<file path="src/rtl/target_gen_multi_pkg.sv">
// Shared types and constants for the multi-slot target generator.
// Holds the FSM encoding, default LFSR seeds/taps and a width helper.
package target_gen_multi_pkg;

  typedef enum logic {
    STATE_IDLE = 1'b0,
    STATE_DRAW = 1'b1
  } state_t;

  localparam logic [7:0]  SEED_8  = 8'h55;
  localparam logic [7:0]  TAPS_8  = 8'hB8;
  localparam logic [15:0] SEED_16 = 16'hACE1;
  localparam logic [15:0] TAPS_16 = 16'hB400;

  // Index/range width that never collapses to zero bits.
  function automatic int clog2_min1(input int n);
    return (n > 1) ? $clog2(n) : 1;
  endfunction

endpackage

</file>
<file path="src/rtl/dffre.sv">
// Generic register cell: synchronous active-high reset to RST_VAL, load when en.
module dffre #(
  parameter int           W       = 1,
  parameter logic [W-1:0] RST_VAL = '0
) (
  input  logic         clk,
  input  logic         reset,
  input  logic         en,
  input  logic [W-1:0] d,
  output logic [W-1:0] q
);

  always_ff @(posedge clk) begin
    if (reset) begin
      q <= RST_VAL;
    end else if (en) begin
      q <= d;
    end
  end

endmodule

</file>
<file path="src/rtl/target_gen_multi_lfsr.sv">
// Fibonacci LFSR next-state function: feedback is the parity of the tapped bits,
// shifted in at the LSB.
module lfsr_fib #(
  parameter int           W    = 16,
  parameter logic [W-1:0] TAPS = 16'hB400
) (
  input  logic [W-1:0] state,
  output logic [W-1:0] next_state
);

  logic fb;

  assign fb         = ^(state & TAPS);
  assign next_state = {state[W-2:0], fb};

endmodule

</file>
<file path="src/rtl/target_gen_multi.sv">
// Multi-slot target generator: keeps NUM_TARGETS (x, y) slots filled with
// LFSR-drawn, range- and collision-checked coordinates, respawning slots on hits.
module target_gen_multi
  import target_gen_multi_pkg::*;
#(
  parameter int                LFSR_W      = 16,
  parameter logic [LFSR_W-1:0] TAPS        = TAPS_16,
  parameter logic [LFSR_W-1:0] SEED        = SEED_16,
  parameter int                NUM_TARGETS = 4,
  parameter int                X_W         = 5,
  parameter int                Y_W         = 5,
  parameter int                X_MAX       = 31,
  parameter int                Y_MIN       = 30,
  parameter int                Y_MAX       = 31,
  parameter int                MAX_TRIES   = 8,
  localparam int               IDX_W       = clog2_min1(NUM_TARGETS)
) (
  input  logic                       clk,
  input  logic                       reset,
  input  logic                       hit_valid,
  input  logic [IDX_W-1:0]           hit_idx,
  input  logic                       seed_load,
  input  logic [LFSR_W-1:0]          seed_in,
  output logic [NUM_TARGETS-1:0]     target_valid,
  output logic [NUM_TARGETS*X_W-1:0] target_x,
  output logic [NUM_TARGETS*Y_W-1:0] target_y,
  output logic                       busy,
  output logic [LFSR_W-1:0]          lfsr_state
);

  localparam int YR_W  = clog2_min1(Y_MAX - Y_MIN + 1);
  localparam int TRY_W = clog2_min1(MAX_TRIES + 1);

  state_t                     state_reg, state_next;
  logic [LFSR_W-1:0]          lfsr_reg, lfsr_step, lfsr_next;
  logic [NUM_TARGETS-1:0]     valid_reg, valid_next;
  logic [NUM_TARGETS-1:0]     pending_reg, pending_next;
  logic [NUM_TARGETS-1:0]     sel_onehot, sel_done, hit_mask, collide_vec;
  logic [NUM_TARGETS*X_W-1:0] x_reg;
  logic [NUM_TARGETS*Y_W-1:0] y_reg;
  logic [TRY_W-1:0]           tries_reg, tries_next;
  logic [IDX_W-1:0]           slot_sel;
  logic [X_W-1:0]             raw_x, fallback_x, place_x;
  logic [YR_W-1:0]            raw_y;
  logic [Y_W-1:0]             cand_y, place_y;
  logic                       in_range, accept, fallback, complete, draw_active;

  lfsr_fib #(
    .W    (LFSR_W),
    .TAPS (TAPS)
  ) u_lfsr (
    .state      (lfsr_reg),
    .next_state (lfsr_step)
  );

  // Candidate comes from the pre-step state so it is stable for the whole cycle.
  assign raw_x    = lfsr_reg[X_W-1:0];
  assign raw_y    = lfsr_reg[X_W +: YR_W];
  assign cand_y   = Y_W'(Y_MIN) + Y_W'(raw_y);
  assign in_range = (32'(raw_x) <= 32'(X_MAX)) && (32'(raw_y) <= 32'(Y_MAX - Y_MIN));

  generate
    for (genvar gi = 0; gi < NUM_TARGETS; gi++) begin : g_slot
      assign collide_vec[gi] = valid_reg[gi] && (x_reg[gi*X_W +: X_W] == raw_x);
      assign hit_mask[gi]    = hit_valid && (hit_idx == IDX_W'(gi));

      dffre #(.W(X_W)) u_x (
        .clk   (clk),
        .reset (reset),
        .en    (sel_done[gi]),
        .d     (place_x),
        .q     (x_reg[gi*X_W +: X_W])
      );

      dffre #(.W(Y_W)) u_y (
        .clk   (clk),
        .reset (reset),
        .en    (sel_done[gi]),
        .d     (place_y),
        .q     (y_reg[gi*Y_W +: Y_W])
      );
    end
  endgenerate

  // Lowest pending slot is always the one being drawn.
  assign sel_onehot = pending_reg & (~pending_reg + NUM_TARGETS'(1));

  always_comb begin
    slot_sel = '0;
    for (int i = NUM_TARGETS - 1; i >= 0; i--) begin
      if (pending_reg[i]) begin
        slot_sel = IDX_W'(i);
      end
    end
  end

  assign fallback_x = X_W'(X_MAX - int'(slot_sel));
  assign accept     = in_range && !(|collide_vec);
  assign fallback   = !accept && (tries_reg == TRY_W'(MAX_TRIES - 1));
  assign complete   = draw_active && (accept || fallback);
  assign place_x    = accept ? raw_x : fallback_x;
  assign place_y    = accept ? cand_y : Y_W'(Y_MIN);
  assign sel_done   = complete ? sel_onehot : '0;

  // Clearing the hit bit after setting the completion bit lets a same-cycle hit win.
  assign pending_next = (pending_reg & ~sel_done) | hit_mask;
  assign valid_next   = (valid_reg | sel_done) & ~hit_mask;

  assign tries_next = complete    ? '0 :
                      draw_active ? tries_reg + TRY_W'(1) :
                                    tries_reg;

  assign lfsr_next = seed_load   ? ((seed_in == '0) ? SEED : seed_in) :
                     draw_active ? lfsr_step :
                                   lfsr_reg;

  dffre #(.W(NUM_TARGETS)) u_valid (
    .clk (clk), .reset (reset), .en (1'b1), .d (valid_next), .q (valid_reg)
  );

  dffre #(.W(NUM_TARGETS), .RST_VAL({NUM_TARGETS{1'b1}})) u_pending (
    .clk (clk), .reset (reset), .en (1'b1), .d (pending_next), .q (pending_reg)
  );

  dffre #(.W(TRY_W)) u_tries (
    .clk (clk), .reset (reset), .en (1'b1), .d (tries_next), .q (tries_reg)
  );

  dffre #(.W(LFSR_W), .RST_VAL(SEED)) u_lfsr_reg (
    .clk (clk), .reset (reset), .en (1'b1), .d (lfsr_next), .q (lfsr_reg)
  );

  always_ff @(posedge clk) begin
    if (reset) begin
      state_reg <= STATE_DRAW;
    end else begin
      state_reg <= state_next;
    end
  end

  // Looking at pending_next lets a hit enter DRAW on the very next edge.
  always_comb begin
    state_next = state_reg;
    case (state_reg)
      STATE_IDLE: state_next = (|pending_next) ? STATE_DRAW : STATE_IDLE;
      STATE_DRAW: state_next = (|pending_next) ? STATE_DRAW : STATE_IDLE;
      default:    state_next = STATE_DRAW;
    endcase
  end

  always_comb begin
    draw_active = (state_reg == STATE_DRAW);
    busy        = |pending_reg;
  end

  assign target_valid = valid_reg;
  assign target_x     = x_reg;
  assign target_y     = y_reg;
  assign lfsr_state   = lfsr_reg;

endmodule

</file>
<file path="config.mk">
export PLATFORM = ihp-sg13g2
export DESIGN_NAME = target_gen_multi
export DESIGN_NICKNAME = d
export VERILOG_FILES = /design/src/rtl/target_gen_multi_pkg.sv /design/src/rtl/dffre.sv /design/src/rtl/target_gen_multi_lfsr.sv /design/src/rtl/target_gen_multi.sv
export SDC_FILE = /design/constraint.sdc
export NUM_CORES = 1
export LEC_CHECK = 0
export BUFFER_PORTS_ARGS = -buffer_cell sg13g2_buf_2
export CAP_MARGIN = 40
export CELL_PAD_IN_SITES_DETAIL_PLACEMENT = 0
export CELL_PAD_IN_SITES_GLOBAL_PLACEMENT = 1
export CORE_MARGIN = 20
export CORE_UTILIZATION = 40
export CTS_BUF_LIST = sg13g2_buf_16
export DETAILED_ROUTE_END_ITERATION = 8
export GPL_ROUTABILITY_DRIVEN = 0
export PLACE_DENSITY = 0.74
export SYNTH_ARGS = -nofsm -noshare
export SYNTH_HDL_FRONTEND = slang
export SYNTH_SLANG_ARGS = --single-unit
</file>
<file path="constraint.sdc">
create_clock -name clk -period 3.1 [get_ports clk]
set_input_delay 0.31 -clock clk [delete_from_list [all_inputs] [get_ports clk]]
set_output_delay 0.31 -clock clk [all_outputs]
set_load 0.005 [all_outputs]
</file>
# == After elaboration in Yosys (flattened, before gate mapping) ==
# Index checks and enable logic that the tools add are counted.
# totals
mem_count,0
latch_bits,0
ff_bits,69
mem_bits_rw,0
mem_bits_ro,0
inputBits,22
wordCells,64
out_inout_bits,61
# op_classes
mux,11
bitwise_logic,8
n_lt_le_gt_ge,0
n_mul,0
add_sub_neg,4
eq_ne,8
n_div,0
n_shift,0
reduce_logical,20
# op_table
operator,n
$mux 16,3
$eq 5x5->1,4
$logic_not 16->1,1
$reduce_xor 16->1,1
$and 4x4->4,3
$not 4->4,3
$reduce_or 4->1,3
$logic_and 1x1->1,10
$mux 5,2
$add 4x1->4 const B,2
$mux 2,4
$or 4x4->4,2
$sub 5x2->5 const A,1
$eq 2x2->1 const B,2
$eq 4x3->1 const B,1
$mux 4,1
$add 2x2->3 const A,1
$eq 2x1->1 const B,1
$logic_not 2->1,1
$reduce_bool 2->1,1
$reduce_or 2->1,1
$logic_not 1->1,1
$logic_or 1x1->1,1
$mux 1,1

# == Depth between registers and ports, before layout ==
# Gate-level depths: netlist of the first run.
# logic_depth
ltp_word,12
mapped_depth,9
mapped_depth_nobuf,7

# == Hierarchy ==
# From an unflattened synthesis of the first run, not the netlist that was laid out.
# hier_totals
cells_unflattened,488
hier_area_um2,7364.2
# modules_own_cells
mod,seq_area_each_um2,area_each_um2,instances,cells_each
dffre at g_slot[0].u_x ...,244.9,379.2,8,21
target_gen_multi,49.0,1930.0,1,193
dffre at u_lfsr_reg,783.8,1319.1,1,61
dffre at u_tries ...,196.0,304.8,2,17
dffre at u_pending,196.0,312.1,1,13
lfsr_fib,0.0,159.7,1,19

# == Worst setup path before layout of the first run ==
# Ideal clock, no wire load.
# synth_timing
path_type,register -> register
from,register u_lfsr_reg.q[4]
to,register g_slot[1].u_x.q[1]
period_less_slack_ns,1.284
setup_ns,0.122
slack_ns,1.816
arrival_time_ns,1.162
n_path_buf,2
required_time_ns,2.978
path_stages_with_launch,10
path_cell_list,dfrbpq_1 > buf_8 > xor2_1 > nor4_1 > a22oi_1 > nand2_2 > a21oi_2 > nand3_1 > buf_4 > mux2_1
# synth_between
elab_chain_len,7
elab_cells_between_ends,15
cone_classes,eq/ne: 4; mux: 2; reduce/logical: 9
# synth_rtl
element,line_no,source
start: declaration,dffre.sv:10,output logic [W-1:0] q
start signal: assignment,dffre.sv:15,q <= RST_VAL;
start signal: assignment,dffre.sv:17,q <= d;
$eq 5x5->1,target_gen_multi.sv:64,assign collide_vec[gi] = valid_reg[gi] && (x_reg[gi*X_W +: X_W] == raw_x);
$logic_and 1x1->1,target_gen_multi.sv:64,
$reduce_or 4->1 *,target_gen_multi.sv:98,assign accept = in_range && !(|collide_vec);
$logic_not 1->1 or $logic_and 1x1->1 (tied branches),"target_gen_multi.sv:98, target_gen_multi.sv:99",
$logic_or 1x1->1,target_gen_multi.sv:100,assign complete = draw_active && (accept || fallback);
$logic_and 1x1->1,target_gen_multi.sv:100,
$mux 4,target_gen_multi.sv:103,assign sel_done = complete ? sel_onehot : '0;
end signal: assignment,dffre.sv:15,
end signal: assignment,dffre.sv:17,
end: declaration,dffre.sv:10,
# Every way passes the cells marked *; elsewhere a longest branch is shown, timed or not.
# A chain may end at the register's enable or synchronous reset.

# == Worst setup path after layout of the first run ==
# layout_timing
from,register u_lfsr_reg.q[3]
to,register g_slot[2].u_x.q[2]
# layout_between
elab_chain_len,7
elab_cells_between_ends,15
cone_classes,eq/ne: 4; mux: 2; reduce/logical: 9
# layout_rtl
element,line_no
$eq 5x5->1,target_gen_multi.sv:64
$logic_and 1x1->1,target_gen_multi.sv:64
$reduce_or 4->1 *,target_gen_multi.sv:98
$logic_not 1->1 or $logic_and 1x1->1 (tied branches),"target_gen_multi.sv:98, target_gen_multi.sv:99"
$logic_or 1x1->1,target_gen_multi.sv:100
$logic_and 1x1->1,target_gen_multi.sv:100
$mux 4,target_gen_multi.sv:103
end signal: assignment,dffre.sv:15
end signal: assignment,dffre.sv:17
end: declaration,dffre.sv:10
# Marked as above.

==> impl_metrics.env, run 1 <==
export IMPL_status="finished with violations"
export IMPL_violations="fanout limit"
export IMPL_fin_nets=509
export IMPL_seqPwrFrac_pct=45.5
export IMPL_ctsHoldBuffers=0
export IMPL_drive_gt1_share_pct=20.73
export IMPL_worst_clock_skew_ps=10.49
export IMPL_period_needed_ps=1911
export IMPL_vias=2649
export IMPL_grt_overflow_total=0
export IMPL_num_io_pins=83
export IMPL_cts_buffers=17
export IMPL_comb_power_share_pct=9.0
export IMPL_slowest_delay_ps=320
export IMPL_crit_path_max_fanout=8
export IMPL_grt_pass1_vias=2819
export IMPL_cp_end_kind="flop"
export IMPL_hold_violations=0
export IMPL_synthDistinctLibCells=29
export IMPL_cap_violations=0
export IMPL_grt_antenna_before_repair=0
export IMPL_clkPwrFrac_pct=45.5
export IMPL_peakVddDrop_mv=4.291
export IMPL_relSlewSlack_pct=81.18
export IMPL_worstSetupPathType="reg2reg"
export IMPL_hold_path_class="reg2reg"
export IMPL_yosys_area_top_type="dfrbpq_1"
export IMPL_synth_commonest_cells="57 x dfrbpq_1, 49 x a21oi_1, 32 x nor2_1"
export IMPL_internal_power_mw=1.943
export IMPL_drv_fanout=1
export IMPL_rows=30
export IMPL_grt_pass1_wl_mm=19.35
export IMPL_drt_pass1_iterations=4
export IMPL_cts_resized=0
export IMPL_power_density_nw_per_um2=317.4
export IMPL_wl_per_cell_um=25.20
export IMPL_synth_area_top_cells="dfrbpq_1 49%, a21oi_1 7.8%, mux2_1 7.0%"
export IMPL_worst_slew_pin_slew_ps=472.0
export IMPL_multi_input_area_um2=2440
export IMPL_p_sw_share_pct=17.67
export IMPL_cp_start_kind="flop"
export IMPL_die_height_um=159.2
export IMPL_insertion_delay_ps=210
export IMPL_initial_utilization_pct=42.24
export IMPL_synth_ff_type="dfrbpq_1"
export IMPL_wirelength_mm=12.40
export IMPL_cts_sinks=57
export IMPL_viasPerCell=5.384
export IMPL_cp_num_buf_inv=2
export IMPL_cp_cell_sequence="xor2_1 > nor4_1 > a22oi_1 > nand2_2 > buf_1 > buf_1 > or2_1 > nor2b_1 > mux2_1"
export IMPL_dr_first_iter_drc_count=148
export IMPL_port_buffers=82
export IMPL_ant_nets=0
export IMPL_crit_family="simple AND/OR/NAND/NOR gates"
export IMPL_dieWidth_um=159.2
export IMPL_synth_compound_area_share_pct=12.97
export IMPL_grt_max_degree=17
export IMPL_cts_clk_slew_worst_paths_ps=20
export IMPL_yosysSeqAreaShare_pct=49.17
export IMPL_synth_warning_count=1
export IMPL_worstPathArrival_ps=2000
export IMPL_postCtsSetupBuffers=0
export IMPL_finalSetupViolCount=0
export IMPL_synthCells=343
export IMPL_syn_area_um2=5679
export IMPL_muxShareOfSynthArea_pct=7.029
export IMPL_finish_utilization_pct=55.33
export IMPL_die_area_um2=25330
export IMPL_leakagePower_nw=421.8
export IMPL_avgSynthCellArea_um2=16.56
export IMPL_ys_seq_elements=57
export IMPL_setup_tns_final_ps=0
export IMPL_power_switching_mw=0.4172
export IMPL_synth_top_cell_area_share_pct=49.17
export IMPL_slew_violations=0
export IMPL_fin_crit_sh_pct=61.63
export IMPL_tap_cells=0
export IMPL_cts_tree="done"
export IMPL_diodes=0
export IMPL_track_usage_pct=6.872
export IMPL_dp_hpwl_mm=9.944
export IMPL_coreArea_um2=13440
export IMPL_h_tree_depth=4
export IMPL_crit_top_cell="buf_1"
export IMPL_regArea_um2=2792
export IMPL_fill_cells=747
export IMPL_clock_root_buffer="buf_16"
export IMPL_synth_simple_area_share_pct=17.09
export IMPL_critPathRequiredTime_ps=3190
export IMPL_clock_path_buffers=2
export IMPL_synthXorXnorAreaFrac_pct=5.879
export IMPL_synth_comb_area_leader="simple AND/OR/NAND/NOR gates"
export IMPL_synth_most_common_cell="dfrbpq_1"
export IMPL_crit_path_top_delay_cell="dfrbpq_1"
export IMPL_area_growth_syn_to_layout_pct=30.99
export IMPL_drc=0
export IMPL_fmax_mhz=523.4
export IMPL_rsz0062_at_grt="false"
-- sequential cells by signal, summed over array words and instances (netlist names) --
name	flops
g_slot.u_x.q	20
u_lfsr_reg.q	16
g_slot.u_y.q	8
u_pending.q	4
u_tries.q	4
u_valid.q	4
draw_active	1
-- metrics by stage --
step / worst slack, ps / std cells / hold slack [ps] / area, µm² / total power [mW]
after global placement: 1220 / 468 / 271.1 / 6630 / 1.295
after global routing: 1098 / 492 / 258.6 / 7439 / 2.442
after floorplan: 1816 / 399 / 258.5 / 6086 / 1.216
final: 1189 / 492 / 278.0 / 7439 / 2.361
after detailed placement: 1208 / 468 / 270.2 / 6630 / 1.296
after CTS: 1200 / 492 / 271.7 / 7439 / 2.385
-- power groups by stage --
stage	combinational, mW	clock (mW)	sequential [mW]
after floorplan	0.145	0	1.07
after global placement	0.213	0	1.08
after detailed placement	0.214	0	1.08
after CTS	0.215	1.09	1.08
after global routing	0.236	1.13	1.08
final	0.212	1.08	1.07
-- tightest hold or removal path, cell delays in order (launching register included) --
cell      delay (ps)
dfrbpq_1         160
inv_1             40
nor3_1            40
-- cells by family after synthesis --
logic type / after synthesis
simple gates: 115
compound gates: 75
flops: 57
buf+inv: 50
xor+xnor: 23
mux: 22
other cells: 1
-- path summary, 6_finish.rpt --
check                        from                  to  slack, ps  cells past startpoint
setup / recovery  u_lfsr_reg.q[3]  g_slot[2].u_x.q[2]       1190                      9
hold / removal       u_tries.q[3]        u_tries.q[3]        280                      2
setup reg to reg  u_lfsr_reg.q[3]  g_slot[2].u_x.q[2]       1190                      9
hold reg to reg      u_tries.q[3]        u_tries.q[3]        280                      2
-- final cells by class --
type / count / share of cell area (%)
timing repair buffer: 103 / 12.05
multi-input combinational: 235 / 32.80
clock inverter: 7 / 0.5122
clock buffer: 17 / 10.37
inverter: 16 / 1.171
sequential: 57 / 37.54
tie: 57 / 5.561
-- per-layer routing --
metal / wire length [µm] / global-route usage (%) / vias up
Metal5: 0 / 0 / -
Metal4: 271 / 0 / 0
Metal3: 5663 / 11.16 / 42
Metal2: 6463 / 17.00 / 1181
Metal1: - / - / 1426
-- cells in the final DEF (no fill, tap or decap), drive strengths merged, types with 9 or more instances in the layout --
cell type / synthesis / layout
tiehi: 1 / 57
mux2: 22 / 22
nor4: 9 / 9
o21ai: 12 / 12
nand2: 27 / 27
xor2: 21 / 21
nor2b: 25 / 25
dfrbpq: 57 / 57
buf: 34 / 120
inv: 16 / 23
nor2: 32 / 32
a21oi: 50 / 50
Power figures use the tool's default switching activity.
==> run 2: changes to the inputs <==
- ABC_AREA: not set -> 1
- CORE_UTILIZATION: 40 -> 37
- clock period: 3.1 -> 1.7 ns (I/O delays scaled with it)
==> run 2 against run 1 <==
The flow still finishes with violations (fanout limit). Sequential cell count unchanged. Total power grew 82%. Setup slack lost 1000 ps. Count of clock-buffer cells in the layout is the same. Critical endpoint is now g_slot[3].u_x.q[4]. Largest cell class unchanged. Largest power group unchanged.
==> impl_metrics.env, run 2 <==
export IMPL_final_cell_mix="86 x buf_2, 58 x inv_1, 57 x tiehi"
export IMPL_holdWs_ps=172.2
export IMPL_h_tree_depth=4
export IMPL_fin_crit_sh_pct=90.36
export IMPL_reg_largest_list="g_slot.u_x.q x20, u_lfsr_reg.q x16, g_slot.u_y.q x8"
export IMPL_synth_commonest_cells="57 x dfrbpq_1, 51 x inv_1, 49 x a21oi_1"
export IMPL_comb_power_share_pct=8.1
export IMPL_layout_cells_non_filler=514
export IMPL_drt_pass1_iterations=4
export IMPL_crit_path_max_fanout=8
export IMPL_finish_utilization_pct=51.72
export IMPL_dr_first_iter_drc_count=90
export IMPL_wl_per_cell_um=23.89
export IMPL_synth_area_top_cells="dfrbpq_1 52%, a21oi_1 8.3%, o21ai_1 7.6%"
export IMPL_status="finished with violations"
export IMPL_yosys_area_top_type="dfrbpq_1"
export IMPL_ctsHoldBuffers=0
export IMPL_port_buffers=82
export IMPL_p_total_mw=4.296
export IMPL_slew_violations=0
export IMPL_synth_most_common_cell="dfrbpq_1"
export IMPL_cp_start_kind="flop"
export IMPL_syn_area_um2=5383
export IMPL_dp_cells=490
export IMPL_tap_cells=0
export IMPL_fin_area_um2=7272
export IMPL_final_common_cell="buf_2"
export IMPL_period_needed_ps=1536
export IMPL_dp_hpwl_mm=9.775
export IMPL_diodes=0
export IMPL_initial_utilization_pct=38.28
export IMPL_peakVddDrop_mv=16.65
export IMPL_synth_top_cell_area_share_pct=51.87
export IMPL_leakagePower_nw=466.5
export IMPL_grt_antenna_before_repair=0
export IMPL_relSlewSlack_pct=85.42
export IMPL_power_density_nw_per_um2=590.7
export IMPL_num_io_pins=83
export IMPL_violations="fanout limit"
export IMPL_crit_top_cell="nand2_2"
export IMPL_fin_nets=531
export IMPL_grt_overflow_total=0
export IMPL_clkPwrFrac_pct=46.0
export IMPL_largest_reg_flops=20
export IMPL_avgSynthCellArea_um2=14.95
export IMPL_ys_seq_elements=57
export IMPL_track_usage_pct=6.669
export IMPL_cap_violations=0
export IMPL_die_area_um2=25800
export IMPL_area_growth_syn_to_layout_pct=35.09
export IMPL_clock_root_buffer="buf_16"
export IMPL_p_sw_share_pct=18.48
export IMPL_cts_resized=0
export IMPL_ant_nets=0
export IMPL_coreArea_um2=14060
export IMPL_hold_violations=0
export IMPL_place_ws_ps=91.85
export IMPL_fill_cells=842
export IMPL_setup_tns_final_ps=0
export IMPL_cp_end_kind="flop"
export IMPL_viasPerCell=5.140
export IMPL_cts_tree="done"
export IMPL_dieWidth_um=160.6
export IMPL_cts_clk_slew_worst_paths_ps=20
export IMPL_cp_num_buf_inv=2
export IMPL_drc=0
export IMPL_grt_pass1_wl_mm=19.12
export IMPL_die_height_um=160.6
export IMPL_critPathRequiredTime_ps=1780
export IMPL_largest_register="g_slot.u_x.q"
export IMPL_placed_area_um2=6454
export IMPL_worst_clock_skew_ps=7.371
export IMPL_internal_power_mw=3.501
export IMPL_crit_family="simple AND/OR/NAND/NOR gates"
export IMPL_hold_path_class="in2reg"
export IMPL_vias=2642
export IMPL_grt_max_degree=17
export IMPL_slowest_delay_ps=260
export IMPL_wirelength_mm=12.28
export IMPL_fin_ws_ps=163.8
export IMPL_postCtsSetupBuffers=0
export IMPL_worst_slew_pin_slew_ps=365.6
export IMPL_clock_path_buffers=2
export IMPL_cts_buffers=17
export IMPL_rsz0062_at_grt="false"
export IMPL_cts_sinks=57
export IMPL_synthDistinctLibCells=24
export IMPL_worstPathArrival_ps=1620
export IMPL_drive_gt1_share_pct=23.74
export IMPL_drv_fanout=1
export IMPL_seqPwrFrac_pct=45.9
export IMPL_power_switching_mw=0.7938
export IMPL_finalSetupViolCount=0
export IMPL_cp_cell_sequence="xor2_1 > nor2_1 > nand3_1 > nand2_2 > nor2_2 > nand2_2 > nand2_2 > nand3_1 > buf_2 > buf_1 > a21oi_1"
export IMPL_synth_ff_type="dfrbpq_1"
export IMPL_yosysSeqAreaShare_pct=51.87
export IMPL_crit_path_top_delay_cell="dfrbpq_1"
export IMPL_insertion_delay_ps=210
export IMPL_worstSetupPathType="reg2reg"
export IMPL_synthCells=360
export IMPL_rows=31
export IMPL_grt_pass1_vias=2840
export IMPL_fmax_mhz=651.0
export IMPL_synth_warning_count=1
run 2: changes by cell type in the layout (fill, tap and decap cells not counted), moves of 5 or more:
cell | before | now
nor2b_1 | 25 | 4
mux2_1 | 22 | 0
inv_1 | 23 | 58
buf_1 | 21 | 14
nand2_2 | 2 | 9
xor2_1 | 21 | 11
nor3_1 | 5 | 11
nand2_1 | 25 | 30
a21o_1 | 5 | 0
o21ai_1 | 12 | 45
nor4_1 | 9 | 4
run 2: cell families (layout without fill, tap and decap cells):
kind of cell / count (synthesis) / in the layout / share of synthesized area [%]
buf+inv: 82 / 180 / 9.976
other cells: 1 / 57 / 0.1348
flops: 57 / 57 / 51.87
xor+xnor: 17 / 17 / 4.584
compound gates: 102 / 102 / 17.93
simple gates: 101 / 101 / 15.50
run 2: area by class of cell:
class,instances,area (µm²),share of cell area (%)
Timing Repair Buffer,100,881.8,12.13
Tie cell,57,413.7,5.689
Clock inverter,7,38.10,0.5240
Clock buffer,17,771.1,10.60
Multi-Input combinational cell,220,2047,28.14
Sequential cell,57,2800,38.50
Inverter,56,321.1,4.416
run 2: power by group through the flow:
stage / combinational [mW] / sequential, mW / clock, mW
floorplan: 0.198 / 1.96 / 0
global placement: 0.350 / 1.98 / 0
detailed placement: 0.350 / 1.98 / 0
CTS: 0.352 / 1.97 / 2.00
global route: 0.395 / 1.98 / 2.06
finish: 0.347 / 1.97 / 1.98
run 2: metal layers:
metal   up-vias  wire length (µm)  share of wire (%)  track usage, %
Metal5        -                 0                  0               0
Metal4        0               203                1.7               0
Metal3       38              5389                 44           10.67
Metal2     1139              6685                 54           16.72
Metal1     1465                 -                  -               -
run 2: worst reg2reg max path: cells and delay by family (launching register included):
family / cells / stage delay (ps)
simple gates: 7 / 600
flops: 1 / 260
compound gates: 1 / 110
buf+inv: 2 / 290
xor+xnor: 1 / 150
run 2: final timing paths:
kind                       from            endpoint  slack [ps]  depth (start not counted)
max reg2reg     u_lfsr_reg.q[2]  g_slot[3].u_x.q[4]         160                         11
max             u_lfsr_reg.q[2]  g_slot[3].u_x.q[4]         160                         11
min reg2reg  g_slot[2].u_y.q[0]  g_slot[2].u_y.q[0]         290                          2
min                       reset  g_slot[3].u_y.q[3]         170                          2
